[config.mk]
export PLATFORM = ihp-sg13g2
export DESIGN_NAME = serial_transfer
export DESIGN_NICKNAME = d
export VERILOG_FILES = /design/src/rtl/serial_transfer.sv
export SDC_FILE = /design/constraint.sdc
export NUM_CORES = 1
export LEC_CHECK = 0
export BUFFER_PORTS_ARGS = -buffer_cell sg13g2_buf_2
export CAP_MARGIN = 20
export CORE_MARGIN = 17
export CORE_UTILIZATION = 41
export CTS_CLUSTER_DIAMETER = 150
export CTS_CLUSTER_SIZE = 8
export DETAILED_ROUTE_END_ITERATION = 7
export GPL_ROUTABILITY_DRIVEN = 0
export SETUP_SLACK_MARGIN = 0.05
export SLEW_MARGIN = 20
export SYNTH_ARGS = -nofsm -noshare
export SYNTH_HDL_FRONTEND = slang
export SYNTH_SLANG_ARGS = --single-unit
[constraint.sdc]
create_clock -name Clk -period 1.13 [get_ports Clk]
set_input_delay 0.0565 -clock Clk [delete_from_list [all_inputs] [get_ports Clk]]
set_output_delay 0.0565 -clock Clk [all_outputs]
set_load 0.05 [all_outputs]
[src/rtl/serial_transfer.sv]
// ----------------------------------------------------------------------------
// serial_transfer
//   Captures one word of memory read data on a strobe from the RW flow
//   controller and sends it out either bit-serially (MSB first, one bit per
//   cycle) or as a whole word in a single cycle. A one-cycle TransferDone
//   pulse is returned when the transfer has finished.
//
// Parameters
//   DATA_WIDTH    width of the captured / transferred word
//
// Ports
//   Clk           system clock, rising edge
//   Reset         asynchronous, active-high reset
//   SampleData    capture DataIn (honoured only while idle)
//   TransferData  start the transfer of the captured word
//   Mode          1 = serial, 0 = parallel (latched when the transfer starts)
//   DataIn        read data from memory
//   SerialOut     serial data bit, MSB first
//   ParallelOut   parallel data word
//   OutValid      SerialOut / ParallelOut carry valid data
//   TransferDone  one-cycle end-of-transfer pulse
//   Loaded        a captured word is waiting or being transferred
//
// All outputs come straight from flops.
// ----------------------------------------------------------------------------
module serial_transfer #(
    parameter int DATA_WIDTH = 8
) (
    input  logic                  Clk,
    input  logic                  Reset,
    input  logic                  SampleData,
    input  logic                  TransferData,
    input  logic                  Mode,
    input  logic [DATA_WIDTH-1:0] DataIn,
    output logic                  SerialOut,
    output logic [DATA_WIDTH-1:0] ParallelOut,
    output logic                  OutValid,
    output logic                  TransferDone,
    output logic                  Loaded
);

    // Counter holds 0..DATA_WIDTH without wrapping.
    localparam int CW = $clog2(DATA_WIDTH) + 1;
    // Bit-select width into the captured word.
    localparam int IW = (DATA_WIDTH > 1) ? $clog2(DATA_WIDTH) : 1;

    typedef enum logic [2:0] {
        IDLE   = 3'd0,
        LOADED = 3'd1,
        SHIFT  = 3'd2,
        PAR    = 3'd3,
        DONE   = 3'd4
    } state_t;

    state_t                  state_q;
    logic [DATA_WIDTH-1:0]   shreg_q;   // captured word, never shifted in place
    logic [CW-1:0]           cnt_q;     // number of serial bits already driven
    logic                    mode_q;    // Mode latched at transfer start
    logic                    ser_q;
    logic [DATA_WIDTH-1:0]   par_q;
    logic                    vld_q;
    logic                    done_q;
    logic                    loaded_q;

    // Next bit to drive: counting down from the MSB as bits go out.
    logic [IW-1:0]           bit_idx;
    assign bit_idx = IW'(DATA_WIDTH - 1) - IW'(cnt_q);

    always_ff @(posedge Clk or posedge Reset) begin
        if (Reset) begin
            state_q  <= IDLE;
            shreg_q  <= '0;
            cnt_q    <= '0;
            mode_q   <= 1'b0;
            ser_q    <= 1'b0;
            par_q    <= '0;
            vld_q    <= 1'b0;
            done_q   <= 1'b0;
            loaded_q <= 1'b0;
        end else begin
            case (state_q)
                IDLE: begin
                    cnt_q  <= '0;
                    done_q <= 1'b0;
                    // TransferData alone does nothing here; sampling wins
                    // even when both are high.
                    if (SampleData) begin
                        shreg_q  <= DataIn;
                        loaded_q <= 1'b1;
                        state_q  <= LOADED;
                    end
                end

                LOADED: begin
                    if (TransferData) begin
                        mode_q <= Mode;
                        vld_q  <= 1'b1;
                        // The MSB goes out on the same edge that starts
                        // the transfer, so the counter starts at 1.
                        if (Mode) begin
                            ser_q   <= shreg_q[DATA_WIDTH-1];
                            cnt_q   <= CW'(1);
                            state_q <= SHIFT;
                        end else begin
                            par_q   <= shreg_q;
                            state_q <= PAR;
                        end
                    end
                end

                SHIFT: begin
                    // TransferData is no longer looked at: once started,
                    // every bit is sent.
                    if (cnt_q < CW'(DATA_WIDTH)) begin
                        ser_q <= shreg_q[bit_idx];
                        cnt_q <= cnt_q + CW'(1);
                    end else begin
                        if (mode_q) ser_q <= 1'b0;
                        else        par_q <= '0;
                        vld_q    <= 1'b0;
                        done_q   <= 1'b1;
                        loaded_q <= 1'b0;
                        state_q  <= DONE;
                    end
                end

                PAR: begin
                    if (mode_q) ser_q <= 1'b0;
                    else        par_q <= '0;
                    vld_q    <= 1'b0;
                    done_q   <= 1'b1;
                    loaded_q <= 1'b0;
                    state_q  <= DONE;
                end

                DONE: begin
                    done_q  <= 1'b0;
                    cnt_q   <= '0;
                    state_q <= IDLE;
                end

                default: begin
                    state_q  <= IDLE;
                    ser_q    <= 1'b0;
                    par_q    <= '0;
                    vld_q    <= 1'b0;
                    done_q   <= 1'b0;
                    loaded_q <= 1'b0;
                    cnt_q    <= '0;
                end
            endcase
        end
    end

    assign SerialOut    = ser_q;
    assign ParallelOut  = par_q;
    assign OutValid     = vld_q;
    assign TransferDone = done_q;
    assign Loaded       = loaded_q;

endmodule

[ihp-sg13g2_excerpts/config.mk]
# Some lines of ihp-sg13g2/config.mk
# A value set with ?= is a default, which the design's own settings replace.
export DONT_USE_CELLS += \
sg13g2_lgcp_1 \
sg13g2_sighold \
sg13g2_slgcp_1 \
sg13g2_dfrbp_2
export IO_PLACER_V ?= Metal2
export IO_PLACER_H ?= Metal3
export CORE_MARGIN ?= 17.5
export PLACE_DENSITY ?= 0.65
export MIN_ROUTING_LAYER    ?= Metal2
export MAX_ROUTING_LAYER    ?= Metal5
[ihp-sg13g2_excerpts/tech.lef]
# Some lines of ihp-sg13g2/lef/sg13g2_tech.lef
LAYER Metal2
  TYPE ROUTING ;
  DIRECTION VERTICAL ;
  PITCH 0.48 ;
  WIDTH 0.20 ;
END Metal2
LAYER Metal3
  TYPE ROUTING ;
  DIRECTION HORIZONTAL ;
  PITCH 0.42 ;
  WIDTH 0.20 ;
END Metal3
LAYER Metal4
  TYPE ROUTING ;
  DIRECTION VERTICAL ;
  PITCH 0.48 ;
  WIDTH 0.20 ;
END Metal4
LAYER Metal5
  TYPE ROUTING ;
  DIRECTION HORIZONTAL ;
  PITCH 0.42 ;
  WIDTH 0.20 ;
END Metal5
# Some lines of ihp-sg13g2/lef/sg13g2_stdcell.lef
SITE CoreSite
  CLASS CORE ;
  SIZE 0.48 BY 3.78 ;
END CoreSite
[ihp-sg13g2_excerpts/setRC.tcl]
# Some lines of ihp-sg13g2/setRC.tcl
# Resistance in kohm and capacitance in pF, per um of wire. Final timing uses extracted values instead.
set_layer_rc -layer Metal2 -resistance 2.53519E-03 -capacitance 1.69121E-04
set_layer_rc -layer Metal3 -resistance 1.54329E-03 -capacitance 1.82832E-04
set_layer_rc -layer Metal4 -resistance 6.31424E-04 -capacitance 1.66454E-04
set_layer_rc -layer Metal5 -resistance 6.84051E-04 -capacitance 8.57431E-05
set_wire_rc -signal -resistance 2.07259E-03 -capacitance 1.73072E-04
set_wire_rc -clock -resistance 2.48603E-03 -capacitance 1.44812E-04
[ihp-sg13g2_excerpts/cells.lib]
/* Excerpt of the cell library that the flow read, with its values unchanged. It holds, for a
   selection of cell families, the type with the most instances after synthesis of run 1. It also
   covers part of the worst setup path after layout of run 1. Some of that path's arcs have their
   delay table, in full. Where several tables fit an arc's edges, the slowest sets its delay; tables
   that set no delay on this path are left out. The other tables are samples, cut to their first
   index points. Everything else is left out. */
/* ihp-sg13g2/lib/sg13g2_stdcell_typ_1p20V_25C.lib */
library (sg13g2_stdcell_typ_1p20V_25C) {
  delay_model : table_lookup;
  capacitive_load_unit (1,pf);
  leakage_power_unit : "1pW";
  time_unit : "1ns";
  voltage_unit : "1V";
  input_threshold_pct_fall : 50;
  input_threshold_pct_rise : 50;
  nom_temperature : 25;
  nom_voltage : 1.2;
  output_threshold_pct_fall : 50;
  output_threshold_pct_rise : 50;
  slew_lower_threshold_pct_fall : 20;
  slew_lower_threshold_pct_rise : 20;
  slew_upper_threshold_pct_fall : 80;
  slew_upper_threshold_pct_rise : 80;
  operating_conditions (sg13g2_stdcell_typ_1p20V_25C) {
    process : 1;
    temperature : 25;
    voltage : 1.2;
  }
  lu_table_template (TIMING_DELAY_7x7ds1) {
    variable_1 : input_net_transition;
    variable_2 : total_output_net_capacitance;
  }
  power_lut_template (passive_POWER_7x1ds1) {
    variable_1 : input_transition_time;
  }
  cell (sg13g2_buf_1) {
    area : 7.2576;
    pin (X) {
      direction : "output";
      function : "A";
      max_capacitance : 0.3;
      timing () {
        related_pin : "A";
        timing_sense : positive_unate;
        timing_type : combinational;
        cell_rise (TIMING_DELAY_7x7ds1) {
          index_1 ("0.0186, 0.0966, 0.174, 0.3294, 0.6408, 1.263, 2.5074");
          index_2 ("0.001, 0.0234, 0.039, 0.0648, 0.108, 0.18, 0.3");
          values ( \
            "0.0497009, 0.115315, 0.158891, 0.230819, 0.350969, 0.551218, 0.884669", \
            "0.0829743, 0.149228, 0.192875, 0.26469, 0.385024, 0.585176, 0.91895", \
            "0.103788, 0.170779, 0.214343, 0.286279, 0.406452, 0.606907, 0.940268", \
            "0.132908, 0.202704, 0.246186, 0.317797, 0.437829, 0.63809, 0.971759", \
            "0.172056, 0.249008, 0.292117, 0.363637, 0.483223, 0.683356, 1.01661", \
            "0.224761, 0.315172, 0.358203, 0.429152, 0.5489, 0.747993, 1.08054", \
            "0.295565, 0.406667, 0.45348, 0.525325, 0.64542, 0.845755, 1.1786" \
          );
        }
      }
    }
    pin (A) {
      direction : "input";
      capacitance : 0.00226339;
    }
  }
  cell (sg13g2_dfrbpq_1) {
    area : 48.9888;
    cell_leakage_power : 510.516;
    pin (Q) {
      direction : "output";
      function : "IQ";
      max_capacitance : 0.3;
    }
    pin (CLK) {
      direction : "input";
      capacitance : 0.00276968;
      internal_power () {
        rise_power (passive_POWER_7x1ds1) {
          index_1 ("0.0186, 0.0966");
          values ( \
            "0.0110468, 0.0106605" \
          );
        }
      }
    }
    pin (D) {
      direction : "input";
      capacitance : 0.00141962;
    }
    pin (RESET_B) {
      direction : "input";
      capacitance : 0.00508666;
    }
    ff (IQ,IQN) {
      clear : "RESET_B'";
      clocked_on : "CLK";
      next_state : "D";
    }
  }
  cell (sg13g2_inv_1) {
    area : 5.4432;
    cell_leakage_power : 63.0032;
    pin (Y) {
      direction : "output";
      function : "!(A)";
      max_capacitance : 0.3;
    }
    pin (A) {
      direction : "input";
      capacitance : 0.00286745;
    }
  }
  cell (sg13g2_mux2_1) {
    area : 18.144;
    cell_leakage_power : 246.339;
    pin (X) {
      direction : "output";
      function : "(!S*A0)+(S*A1)";
      max_capacitance : 0.3;
    }
    pin (A0) {
      direction : "input";
      capacitance : 0.00278055;
    }
    pin (A1) {
      direction : "input";
      capacitance : 0.00288461;
    }
    pin (S) {
      direction : "input";
      capacitance : 0.00505031;
    }
  }
  cell (sg13g2_nand4_1) {
    area : 10.8864;
    cell_leakage_power : 91.5718;
    pin (Y) {
      direction : "output";
      function : "!(A*B*C*D)";
      max_capacitance : 0.3;
      timing () {
        related_pin : "B";
        timing_sense : negative_unate;
        timing_type : combinational;
        cell_fall (TIMING_DELAY_7x7ds1) {
          index_1 ("0.0186, 0.0966, 0.174, 0.3294, 0.6408, 1.263, 2.5074");
          index_2 ("0.001, 0.0234, 0.039, 0.0648, 0.108, 0.18, 0.3");
          values ( \
            "0.0712232, 0.249198, 0.371532, 0.573904, 0.912287, 1.4768, 2.41725", \
            "0.0971045, 0.281225, 0.404159, 0.607289, 0.945852, 1.51009, 2.45048", \
            "0.115536, 0.311595, 0.435433, 0.638403, 0.97753, 1.54208, 2.48256", \
            "0.142168, 0.366828, 0.495835, 0.701153, 1.0408, 1.60588, 2.54714", \
            "0.179651, 0.458491, 0.602686, 0.821321, 1.16821, 1.73442, 2.67545", \
            "0.235331, 0.597597, 0.774187, 1.02576, 1.4034, 1.98936, 2.93715", \
            "0.322433, 0.80121, 1.02814, 1.34115, 1.78887, 2.44142, 3.4374" \
          );
        }
      }
    }
    pin (A) {
      direction : "input";
      capacitance : 0.00287103;
    }
    pin (B) {
      direction : "input";
      capacitance : 0.00301034;
    }
    pin (C) {
      direction : "input";
      capacitance : 0.00302907;
    }
    pin (D) {
      direction : "input";
      capacitance : 0.00299934;
    }
  }
  cell (sg13g2_o21ai_1) {
    area : 9.072;
    cell_leakage_power : 126.64;
    pin (Y) {
      direction : "output";
      function : "!((A1+A2)*B1)";
      max_capacitance : 0.3;
      timing () {
        related_pin : "B1";
        timing_sense : negative_unate;
        timing_type : combinational;
        when : "(!A1 * A2)";
        cell_rise (TIMING_DELAY_7x7ds1) {
          index_1 ("0.0186, 0.0966, 0.174, 0.3294, 0.6408, 1.263, 2.5074");
          index_2 ("0.001, 0.0234, 0.039, 0.0648, 0.108, 0.18, 0.3");
          values ( \
            "0.0262113, 0.103863, 0.156151, 0.242507, 0.386914, 0.627693, 1.0289", \
            "0.049992, 0.147256, 0.200681, 0.287231, 0.43188, 0.672791, 1.0747", \
            "0.0625123, 0.18345, 0.241251, 0.329751, 0.474512, 0.715363, 1.11694", \
            "0.0802571, 0.241576, 0.311932, 0.411152, 0.56194, 0.803997, 1.20556", \
            "0.103777, 0.328262, 0.421662, 0.547293, 0.722422, 0.979961, 1.38616", \
            "0.13537, 0.446501, 0.576663, 0.744918, 0.972709, 1.28196, 1.72688", \
            "0.176977, 0.604649, 0.788552, 1.02673, 1.33513, 1.7471, 2.29607" \
          );
        }
      }
    }
    pin (A1) {
      direction : "input";
      capacitance : 0.00337155;
    }
    pin (A2) {
      direction : "input";
      capacitance : 0.0033406;
    }
    pin (B1) {
      direction : "input";
      capacitance : 0.00320963;
    }
  }
}
=== Word-level counts from Yosys, hierarchy flattened ===
Cells that the tools add are included.

* Logic and storage cells: 67
* Output and inout port bits: 12
* Register bits: 28

* Order comparisons: 2
* Muxes and demuxes: 28
* Bitwise operators: 4
* Reductions and logical operators: 12
* Eq/ne operators: 10
* Add/subtract/negate cells: 2

{| class="wikitable"
|+ Operators by type and width
! kind !! count
|-
| 8-bit 2-to-1 mux || 4
|-
| 8-bit one-hot mux with 4 select lines || 1
|-
| 4-bit 2-to-1 mux || 3
|-
| 2-bit inequality test, second input constant || 6
|-
| 3-bit one-hot mux with 4 select lines || 1
|-
| 4-bit one-hot mux with 3 select lines || 1
|-
| 3-bit AND reduction || 4
|-
| 1-bit 2-to-1 mux || 10
|-
| 3-bit 2-to-1 mux || 3
|-
| 1-bit one-hot mux with 3 select lines || 3
|-
| 4-bit AND reduction || 2
|-
| 3-bit by 2-bit == test with 1-bit output, second input constant || 2
|-
| 2-bit AND reduction || 3
|-
| 4-bit by 1-bit adder with 4-bit output, second input constant || 1
|-
| 3-bit by 4-bit less-than comparator with 1-bit output, second input constant || 1
|-
| 4-bit less-than comparator, second input constant || 1
|-
| 1-bit NOT || 4
|-
| 1-bit one-hot mux with 4 select lines || 1
|-
| 2-bit OR reduction || 2
|-
| 1-bit binary-select mux with 3-bit select || 1
|-
| 3-bit by 1-bit == test with 1-bit output, second input constant || 1
|-
| 3-bit == test, second input constant || 1
|-
| 3-bit zero test || 1
|-
| 3-bit subtractor, first input constant || 1
|}

=== Logic depth before layout (Yosys ltp) ===
Gate-level depths: netlist of run 1.

* Word-level depth: 5
* Mapped depth: 7
* Depth with buffers taken out: 4

=== Worst setup path before layout of run 1 ===
Ideal clock, no wire load.

* Path kind: register to register
* Start: reg state_q[0]
* End: reg par_q[0], in the netlist ParallelOut[0]
* Setup time: 0.122 ns
* Path slack: 0.214 ns
* Cell stages (with the launch flop): 8
* Required time: 1.008 ns
* Arrival: 0.793 ns
* Buffers on the path: 3
* Period minus slack after synthesis: 0.916 ns
* Cells stage by stage: dfrbpq_1 -> or2_1 -> buf_4 -> a21o_1 -> buf_8 -> and3_1 -> buf_8 -> o21ai_1

* Cells in the longest elaborated chain, start to end: 4
* Elaborated cells on any way between the ends: 12

{| class="wikitable"
|+ RTL lines
! what !! RTL line !! source
|-
| from (decl) || 55 || <nowiki>state_t state_q;</nowiki>
|-
| from (signal assigned) || 71 || <nowiki>state_q <= IDLE;</nowiki>
|-
| from (signal assigned) || 90 || <nowiki>state_q <= LOADED;</nowiki>
|-
| from (signal assigned) || 103 || <nowiki>state_q <= SHIFT;</nowiki>
|-
| 3-bit == test or 3-bit zero test (tied branches) || 81 || <nowiki>case (state_q)</nowiki>
|-
| 2-bit OR reduction (no line) || -- ||
|-
| 1-bit NOT (no line) || -- ||
|-
| 4-bit AND reduction (no line) || -- ||
|-
| to (signal assigned) || 105 || <nowiki>par_q <= shreg_q;</nowiki>
|-
| to (decl) || 60 || <nowiki>logic [DATA_WIDTH-1:0] par_q;</nowiki>
|}

Parallel ways exist; a longest one is shown, timed or not.
A chain may end at the register's enable or synchronous reset.

=== Worst setup path after layout of run 1 ===
* Start: reg cnt_q[3]
* End: reg par_q[0], in the netlist ParallelOut[0]

* Cells in the longest elaborated chain, start to end: 3

{| class="wikitable"
|+ RTL lines
! what !! RTL line !! source
|-
| from (decl) || 57 || <nowiki>logic [CW-1:0] cnt_q;</nowiki>
|-
| from (signal assigned) || 116 || <nowiki>cnt_q <= cnt_q + CW'(1);</nowiki>
|-
| 4-bit less-than comparator || 114 || <nowiki>if (cnt_q < CW'(DATA_WIDTH)) begin</nowiki>
|-
| 2-bit inequality test (no line) || -- ||
|-
| 4-bit AND reduction (no line) || -- ||
|}

Every way passes these cells.

=== Use of the excerpt's cells after synthesis of run 1 ===
{| class="wikitable"
|+ Cells by type
! library cell !! count !! area of all instances (µm²)
|-
| dfrbpq_1 || 28 || 1371.7
|-
| o21ai_1 || 15 || 136.1
|-
| inv_1 || 13 || 70.8
|-
| mux2_1 || 11 || 199.6
|-
| nand4_1 || 11 || 119.8
|-
| other types (23) || 58 || 624.1
|-
| total || 136 || 2521.9
|}

=== Slew, load and delay along the final worst setup path of run 1 ===
With extracted wires. A load is pins plus wire; the timer also models wire resistance, so a delay can differ from the table's value at that load.

* Path kind: register to register
* Launch clock arrival: 0.1914 ns

{| class="wikitable"
|+ Arc by arc
! library cell !! arc !! edge in and out !! input wire delay (ns) !! input transition (ns) !! output load (pF) !! cell delay (ns) !! arrival at the output (ns)
|-
| dfrbpq_1 || CLK to Q || rise to rise || 0.0000 || 0.0482 || 0.0186 || 0.2218 || 0.4133
|-
| or2_2 || B to X || rise to rise || 0.0003 || 0.0832 || 0.0268 || 0.1356 || 0.5492
|-
| a21o_1 || A1 to X || rise to rise || 0.0008 || 0.0663 || 0.0078 || 0.1240 || 0.6740
|-
| buf_1 || A to X || rise to rise || 0.0001 || 0.0457 || 0.0317 || 0.1501 || 0.8241
|-
| nand4_1 || B to Y || rise to fall || 0.0002 || 0.1350 || 0.0080 || 0.1656 || 0.9899
|-
| o21ai_1 || B1 to Y || fall to rise || 0.0001 || 0.1312 || 0.0026 || 0.0634 || 1.0535
|}

* Arrival: 1.0535 ns
* Required time: 1.1939 ns
* Path slack: 0.1404 ns

==> results of run 1 <==
## logic make-up (layout without fill, tap and decap cells)
group,Yosys count,after routing
AND/OR/NAND/NOR,50,50
flip-flops,28,28
AO/OA/AOI/OAI,25,25
buffers and inverters,20,55
multiplexers,12,12
XOR/XNOR,1,1
## power by group through the flow
stage / Clock [uW] / Sequential [uW] / Combinational [uW]
global placement: 0 / 2040 / 1160
floorplan: 0 / 2180 / 814
detailed placement: 0 / 2050 / 1160
finish: 354 / 2030 / 1180
global route: 391 / 2070 / 1290
CTS: 370 / 2030 / 1170
## final timing paths
path	from	to	slack, ns
max	cnt_q[3]$_DFFE_PP0P_	ParallelOut[0]$_DFFE_PP0P_	0.14
min	DataIn[7]	shreg_q[7]$_DFFE_PP0P_	0.05
max reg2reg	cnt_q[3]$_DFFE_PP0P_	ParallelOut[0]$_DFFE_PP0P_	0.14
min reg2reg	ParallelOut[4]$_DFFE_PP0P_	ParallelOut[4]$_DFFE_PP0P_	0.30
max in group asynchronous	Reset	shreg_q[0]$_DFFE_PP0P_	0.61
min in group asynchronous	Reset	state_q[1]$_DFFE_PP0P_	0.21
## per-layer routing
metal | track usage | share of wire | vias up | wire, um
Metal3 | 0.0754 | 0.45 | 11 | 1880
Metal2 | 0.121 | 0.53 | 459 | 2200
Metal5 | 0 | 0 | - | 0
Metal4 | 0 | 0.014 | 0 | 60
Metal1 | - | - | 570 | -
## registers in the layout (all words and copies together) (netlist names)
signal / cells
ParallelOut: 8
TransferDone: 1
cnt_q: 4
SerialOut: 1
Loaded: 1
OutValid: 1
state_q: 3
shreg_q: 8
mode_q: 1
## metrics by stage
step           setup slack, ns  area (um^2)
2_1_floorplan            0.214         2520
3_3_place_gp             0.120         2740
3_5_place_dp             0.114         2740
4_1_cts                 0.0871         2810
5_1_grt                 0.0507         2820
6_report                 0.140         2820
## Yosys cell counts (3+ instances only)
master | number | area share
dfrbpq_1 | 28 | 0.54
o21ai_1 | 15 | 0.054
inv_1 | 13 | 0.028
mux2_1 | 11 | 0.079
nand4_1 | 11 | 0.047
nor2_1 | 8 | 0.023
a21oi_1 | 6 | 0.022
nand2_1 | 6 | 0.017
nand3_1 | 5 | 0.018
buf_4 | 3 | 0.017
or2_1 | 3 | 0.011
## worst max-delay path, delay by kind of cell (launching register included)
| family | cells | cell delay (ns) |
|---|---|---|
| AND/OR/NAND/NOR | 2 | 0.31 |
| AO/OA/AOI/OAI | 2 | 0.18 |
| buffers and inverters | 1 | 0.15 |
| flip-flops | 1 | 0.22 |
## layout make-up
type,instances,share of cell area
Multi-Input combinational cell,88,0.345
Clock buffer,5,0.0257
Inverter,13,0.0251
Timing Repair Buffer,37,0.117
Sequential cell,28,0.487
## timing repair
item / in CTS / in global routing
endpoints found under the hold margin: 0 / 0
setup buffers: 0 / 0
endpoints found under the setup margin: 0 / 8
resized for setup: 0 / 5
==> impl_metrics.yaml, run 1 <==
outcome:
  status: "finished clean"
sta:
  hold_viol: 0
  fin_worst_skew_ns: 0.00387
  post-route-min-period_ns: 0.990
  finalSetupViolCount: 0
  finalMaxSlewViolations: 0
  relSlewSlack: 0.898
  drv_fanout: 0
  worst_pin_slew_ns: 0.255
  final.setup.tns_ns: 0
  fmax_mhz: 1010
  fin_crit_sh: 0.876
  rsz0062_at_grt: "false"
  hold_slack_ns: 0.0528
layout:
  drive_gt1_frac: 0.234
  syn_to_final_growth_pct: 11.9
  multi_input_area_um2: 973
  diodes: 0
  layout_commonest_cell: "dfrbpq_1"
  nets: 186
  layout_common_cells: "dfrbpq_1 (26), buf_2 (25), o21ai_1 (15), inv_1 (13)"
  fill_cells: 351
  final_cells: 171
  final_core_util: 0.480
  seqCellArea_um2: 1380
power_and_ir_drop:
  switching_share: 0.300
  ir_worst_vdd_uv: 7890
  p_per_area_nw_per_um2: 1260
  p_leak_uw: 0.205
  p_switching_uw: 1070
  pwr-share-comb: 0.330
  clkPwrFrac: 0.099
  p_seq_frac: 0.570
  internal_power_uw: 2490
  p_total_uw: 3560
clocking:
  cts.clk_slew.worst_paths_ns: 0.05
  cts_tree: "done"
  clockBufferDepth: 2
  h-tree-depth: 2
  numCtsBuffers: 5
  cts_hold_buffers: 0
  insertion_delay_ns: 0.19
  clock_sinks: 28
  cts_root_buf: "buf_4"
critical_path:
  max_stage_delay_ns: 0.22
  slowest_stage: "dfrbpq_1"
  crit_fanout: 8
  crit_chain: "or2_2, a21o_1, buf_1, nand4_1, o21ai_1"
  endpoint_kind: "flip-flop"
  cp-start-kind: "flip-flop"
  critical_path_class: "reg2reg"
  cp.arrival_ns: 1.05
  worstPathRequired_ns: 1.19
  rr_worst_depth: 5
detailed_routing:
  routedWlPerCell_um: 24.2
  ant_nets: 0
  vias: 1040
  dr.pass1.iters: 4
  drtIter0Drc: 108
  vias_per_cell: 6.08
  finalWirelength_um: 4150
  drc: 0
grt:
  grt_pass1_vias: 1116
  grt_max_degree: 9
  grt_antenna_before_repair: 0
  grt-ovfl-total: 0
  grtUsageTotal: 0.0478
  grt_pass1_wl_um: 6780
hold_path:
  hp-class: "in2reg"
  worstHoldPathCells: 2
yosys:
  synth_compound_area_frac: 0.0942
  synth_comb_area_leader: "simple AND/OR/NAND/NOR gates"
  synth-xor-area-share: 0.00576
  ys.flop_type: "dfrbpq_1"
  ys_seq_area_frac: 0.544
  synth_mux_area_frac: 0.0942
  synth_warnings: 1
  avgSynthCellArea_um2: 18.5
  synthSimpleGateAreaFrac: 0.191
  synth.distinct_cells: 28
  synth_seq_cells: 28
  syn_nets: 149
  synth.cell_area_um2: 2520
  syn_inst: 136
placed_design:
  dp_hpwl_um: 3320
  io_buffers: 24
  dp.cells: 166
floorplanning:
  core_um2: 5880
  start_util: 0.429
  tap_cells: 0
  ios: 25
  die-area_um2: 12600
  die_h_um: 112
  die_x_um: 112
  rows: 20
flow_run:
  max-cap-violations: 0
No activity file was read; power rests on OpenSTA's default activity.
==> run 2, diff against run 1 <==
--- a/config.mk
+++ b/config.mk
@@ -7,12 +7,15 @@
 export LEC_CHECK = 0
 export BUFFER_PORTS_ARGS = -buffer_cell sg13g2_buf_2
 export CAP_MARGIN = 20
+export CELL_PAD_IN_SITES_DETAIL_PLACEMENT = 1
+export CELL_PAD_IN_SITES_GLOBAL_PLACEMENT = 2
 export CORE_MARGIN = 17
-export CORE_UTILIZATION = 41
+export CORE_UTILIZATION = 38
 export CTS_CLUSTER_DIAMETER = 150
 export CTS_CLUSTER_SIZE = 8
 export DETAILED_ROUTE_END_ITERATION = 7
 export GPL_ROUTABILITY_DRIVEN = 0
+export PLACE_DENSITY_LB_ADDON = 0.1
 export SETUP_SLACK_MARGIN = 0.05
 export SLEW_MARGIN = 20
 export SYNTH_ARGS = -nofsm -noshare
==> run 2 against run 1 <==
  * Power up 1.4%
  * Global-route usage up 0.24 points
  * Combinational power about the same
  * Clock skew down 0.0011 ns
  * First-iteration DRC count down 46%
  * Critical endpoint is now cnt_q[2]$_DFFE_PP0P_
  * Utilization down 4.1 points
  * Flip-flop and latch count unchanged
  * Sequential power about the same
==> impl_metrics.yaml, run 2 (synthesis results as in run 1) <==
grt:
  grtUsageTotal: 0.0502
  grt_pass1_vias: 1153
  grt_antenna_before_repair: 0
  grt_pass1_wl_um: 7380
  grt_max_degree: 9
  grt-ovfl-total: 0
critical_path:
  worstPathBufferInverterCount: 0
  max_stage_delay_ns: 0.27
  endpoint_kind: "flip-flop"
  crit_fanout: 8
  crit_chain: "nor2_1, nand3_1, xnor2_1, and2_1"
  cp-start-kind: "flip-flop"
  critical_path_class: "reg2reg"
  crit_family: "simple AND/OR/NAND/NOR gates"
  slowest_stage: "nor2_1"
  worstPathRequired_ns: 1.21
  cp.arrival_ns: 1.05
sta:
  hold_viol: 0
  drv_fanout: 0
  finalMaxSlewViolations: 0
  finalSetupViolCount: 0
  post-route-min-period_ns: 0.967
  fin_worst_skew_ns: 0.00281
  worst_pin_slew_ns: 0.294
  rsz0062_at_grt: "false"
  fmax_mhz: 1030
  relSlewSlack: 0.883
  hold_slack_ns: 0.0520
  final.setup.tns_ns: 0
  fin_crit_sh: 0.855
clocking:
  clock_sinks: 28
  clockBufferDepth: 2
  cts.clk_slew.worst_paths_ns: 0.05
  cts_root_buf: "buf_4"
  h-tree-depth: 2
  cts_tree: "done"
  numCtsBuffers: 5
  cts_hold_buffers: 0
  insertion_delay_ns: 0.19
detailed_routing:
  finalWirelength_um: 4690
  ant_nets: 0
  drtIter0Drc: 58
  drc: 0
  dr.pass1.iters: 4
  routedWlPerCell_um: 27.7
  vias_per_cell: 6.35
  vias: 1073
layout:
  syn_to_final_growth_pct: 12.1
  layout_common_cells: "dfrbpq_1 (27), buf_2 (25), o21ai_1 (15), inv_1 (13)"
  nets: 184
  fill_cells: 443
  layout_commonest_cell: "dfrbpq_1"
  drive_gt1_frac: 0.231
  diodes: 0
  seqCellArea_um2: 1370
  multi_input_area_um2: 971
floorplanning:
  die_x_um: 115
  die-area_um2: 13300
  ios: 25
  die_h_um: 115
  core_um2: 6440
  tap_cells: 0
  rows: 21
  start_util: 0.392
hold_path:
  hp-class: "in2reg"
outcome:
  status: "finished clean"
power_and_ir_drop:
  p_leak_uw: 0.225
  ir_worst_vdd_uv: 9320
  p_total_uw: 3610
  p_per_area_nw_per_um2: 1280
placed_design:
  io_buffers: 24
  dp_hpwl_um: 3690
flow_run:
  max-cap-violations: 0
run 2: cell types whose count changed in the layout (fill, tap and decap cells not counted), sizes merged:
cell	delta
buf	-2
run 2: cell type report:
cell class              count  share of cell area
repair buffers             35               0.120
inverters                  13              0.0250
flip-flops and latches     28               0.486
multi-input cells          88               0.343
clock buffers               5              0.0257
run 2: final timing paths:
kind	startpoint	end	slack, ns	cells past startpoint
worst min register to register	TransferDone$_DFFE_PP0P_	TransferDone$_DFFE_PP0P_	0.30	2
min in group asynchronous	Reset	ParallelOut[3]$_DFFE_PP0P_	0.23	2
max in group asynchronous	Reset	ParallelOut[5]$_DFFE_PP0P_	0.61	3
worst max-delay path	state_q[0]$_DFFE_PP0P_	cnt_q[2]$_DFFE_PP0P_	0.16	4
worst min-delay path	DataIn[4]	shreg_q[4]$_DFFE_PP0P_	0.05	2
worst max register to register	state_q[0]$_DFFE_PP0P_	cnt_q[2]$_DFFE_PP0P_	0.16	4
run 2: worst register-to-register path, stage by stage (launching register included):
cell and delay [ns]:
dfrbpq_1 0.24, nor2_1 0.27, nand3_1 0.15, xnor2_1 0.10
and2_1 0.10
run 2: stage by stage:
stage	setup slack, ns	instances	cell area (um^2)	util
CTS	0.0992	168	2800	0.435
global route	0.0792	169	2830	0.439
floorplan	0.214	136	2520	-
detailed placement	0.127	163	2730	0.424
finish	0.163	169	2830	0.439
global placement	0.131	163	2730	0.424
run 2: per-layer routing:
metal,part of all wire,wire length [um],up-vias,track usage
Metal1,-,-,566,-
Metal3,0.49,2280,6,0.0881
Metal2,0.51,2370,499,0.116
Metal5,0.0011,5,-,0
Metal4,0.0062,29,2,0
run 2: where the power goes:
group	switching (uW)	total [uW]	internal, uW
sequential	209	2040	1840
clock	200	364	164
combinational	701	1200	503
total	1110	3610	2500
run 2: repair_timing:
action / 4_1_cts / 5_1_grt
gates resized for setup: 0 / 2
endpoints found under the setup margin: 0 / 3
setup buffers: 0 / 1
==> run 3, diff against run 2 <==
==> constraint.sdc (replaced) <==
create_clock -name Clk -period 1.13 [get_ports Clk]
set_input_delay 0.226 -clock Clk [delete_from_list [all_inputs] [get_ports Clk]]
set_output_delay 0.226 -clock Clk [all_outputs]
set_load 0.05 [all_outputs]
==> run 3 against run 2 <==
  * Via count shrank 0.28%
  * Wire length grew 1.6%
  * Utilization grew 0.20 points
  * Setup slack lost 0.034 ns
  * Fmax shrank 3.4%
  * Highest routed layer is now Metal4
  * Sequential power is essentially flat
  * Clock skew grew 0.00070 ns
  * Combinational power is essentially flat
  * Largest cell class unchanged
  * Register-to-register slack lost 0.03 ns
==> impl_metrics.yaml, run 3 (synthesis results as in run 1) <==
outcome:
  status: "finished clean"
sta:
  finalSetupViolCount: 0
  post-route-min-period_ns: 1.00
  hold_viol: 0
  drv_fanout: 0
  fin_crit_sh: 0.885
  rsz0062_at_grt: "false"
  fin_worst_skew_ns: 0.00350
  relSlewSlack: 0.885
  final.setup.tns_ns: 0
  fmax_mhz: 1000
  worst_pin_slew_ns: 0.288
  fin_ws_ns: 0.130
  finalMaxSlewViolations: 0
floorplanning:
  tap_cells: 0
  start_util: 0.392
  die-area_um2: 13300
  rows: 21
  ios: 25
  die_x_um: 115
  die_h_um: 115
  core_um2: 6440
detailed_routing:
  finalWirelength_um: 4760
  vias_per_cell: 6.33
  drc: 0
  dr.pass1.iters: 4
  routedWlPerCell_um: 28.2
  drtIter0Drc: 80
  vias: 1070
  ant_nets: 0
power_and_ir_drop:
  ir_worst_vdd_uv: 4950
  p_per_area_nw_per_um2: 1280
  p_leak_uw: 0.225
hold_path:
  hold_start: "DataIn[7]"
  hp-class: "in2reg"
  hold_end: "shreg_q[7]$_DFFE_PP0P_"
  worstHoldPathCells: 2
critical_path:
  cp.arrival_ns: 1.08
  cp-start-kind: "flip-flop"
  crit_chain: "nor2_1, nand3_1, xnor2_1, and2_1"
  critical_path_class: "reg2reg"
  rr_startpoint: "state_q[0]$_DFFE_PP0P_"
  slowest_stage: "nor2_1"
  crit_family: "simple AND/OR/NAND/NOR gates"
  endpoint_kind: "flip-flop"
  max_stage_delay_ns: 0.27
  crit_fanout: 8
  r2r_slack_ns: 0.13
  crit_start: "state_q[0]$_DFFE_PP0P_"
  worstPathRequired_ns: 1.21
  regToRegEndpoint: "cnt_q[2]$_DFFE_PP0P_"
  worstPathBufferInverterCount: 0
  rr_worst_depth: 4
grt:
  grt_max_degree: 9
  grtUsageTotal: 0.0505
  grt_pass1_vias: 1137
  grt_antenna_before_repair: 0
  grt-ovfl-total: 0
  grt_pass1_wl_um: 7390
placed_design:
  place_area_um2: 2740
  dp_hpwl_um: 3700
  dp.cells: 163
  pre_cts_slack_ns: 0.133
  io_buffers: 24
clocking:
  clockBufferDepth: 2
  cts_root_buf: "buf_4"
  h-tree-depth: 2
  cts_tree: "done"
  cts_hold_buffers: 0
  clock_sinks: 28
  numCtsBuffers: 5
  insertion_delay_ns: 0.20
  cts.clk_slew.worst_paths_ns: 0.05
layout:
  nets: 184
  drive_gt1_frac: 0.243
  layout_common_cells: "dfrbpq_1 (27), buf_2 (26), o21ai_1 (15), inv_1 (12)"
  final_cells: 169
  layout_commonest_cell: "dfrbpq_1"
  finalInstanceArea_um2: 2840
  diodes: 0
  final_core_util: 0.441
  syn_to_final_growth_pct: 12.6
flow_run:
  max-cap-violations: 0
==> run 3: where the power goes <==
part           switching [uW]  internal [uW]  total (uW)
registers                 216           1840        2050
clock network             205            164         369
logic                     697            505        1200
total                    1120           2510        3620
==> run 3: how the worst max path moves through the flow <==
stage	end	cells past startpoint
2_1_floorplan	Loaded$_DFFE_PP0P_	1
3_5_place_dp	ParallelOut[5]$_DFFE_PP0P_	4
5_1_grt	cnt_q[2]$_DFFE_PP0P_	4
6_report	cnt_q[2]$_DFFE_PP0P_	4
4_1_cts	ParallelOut[5]$_DFFE_PP0P_	4
3_3_place_gp	SerialOut$_DFFE_PP0P_	5
==> run 3: metal layers <==
metal	track usage	routed length, um
Metal4	0	41
Metal2	0.119	2410
Metal5	0	0
Metal3	0.0870	2310
==> run 3: final cells by class <==
type                            instances  area, um^2
Sequential cell                        28        1370
Inverter                               13        72.6
Timing Repair Buffer                   35         350
Clock buffer                            5        72.6
Fill cell                             438        3600
Multi-Input combinational cell         88         971
==> run 3: timing repair <==
action / CTS / global route
setup buffers: 0 / 1
endpoints found under the setup margin: 0 / 6
gates resized for setup: 0 / 3
==> run 3: stage by stage <==
stage / hold slack (ns) / power [uW]
CTS: 0.208 / 3620
detailed placement: 0.291 / 3250
floorplan: 0.278 / 2990
finish: 0.214 / 3620
global placement: 0.289 / 3230
global route: 0.198 / 3810
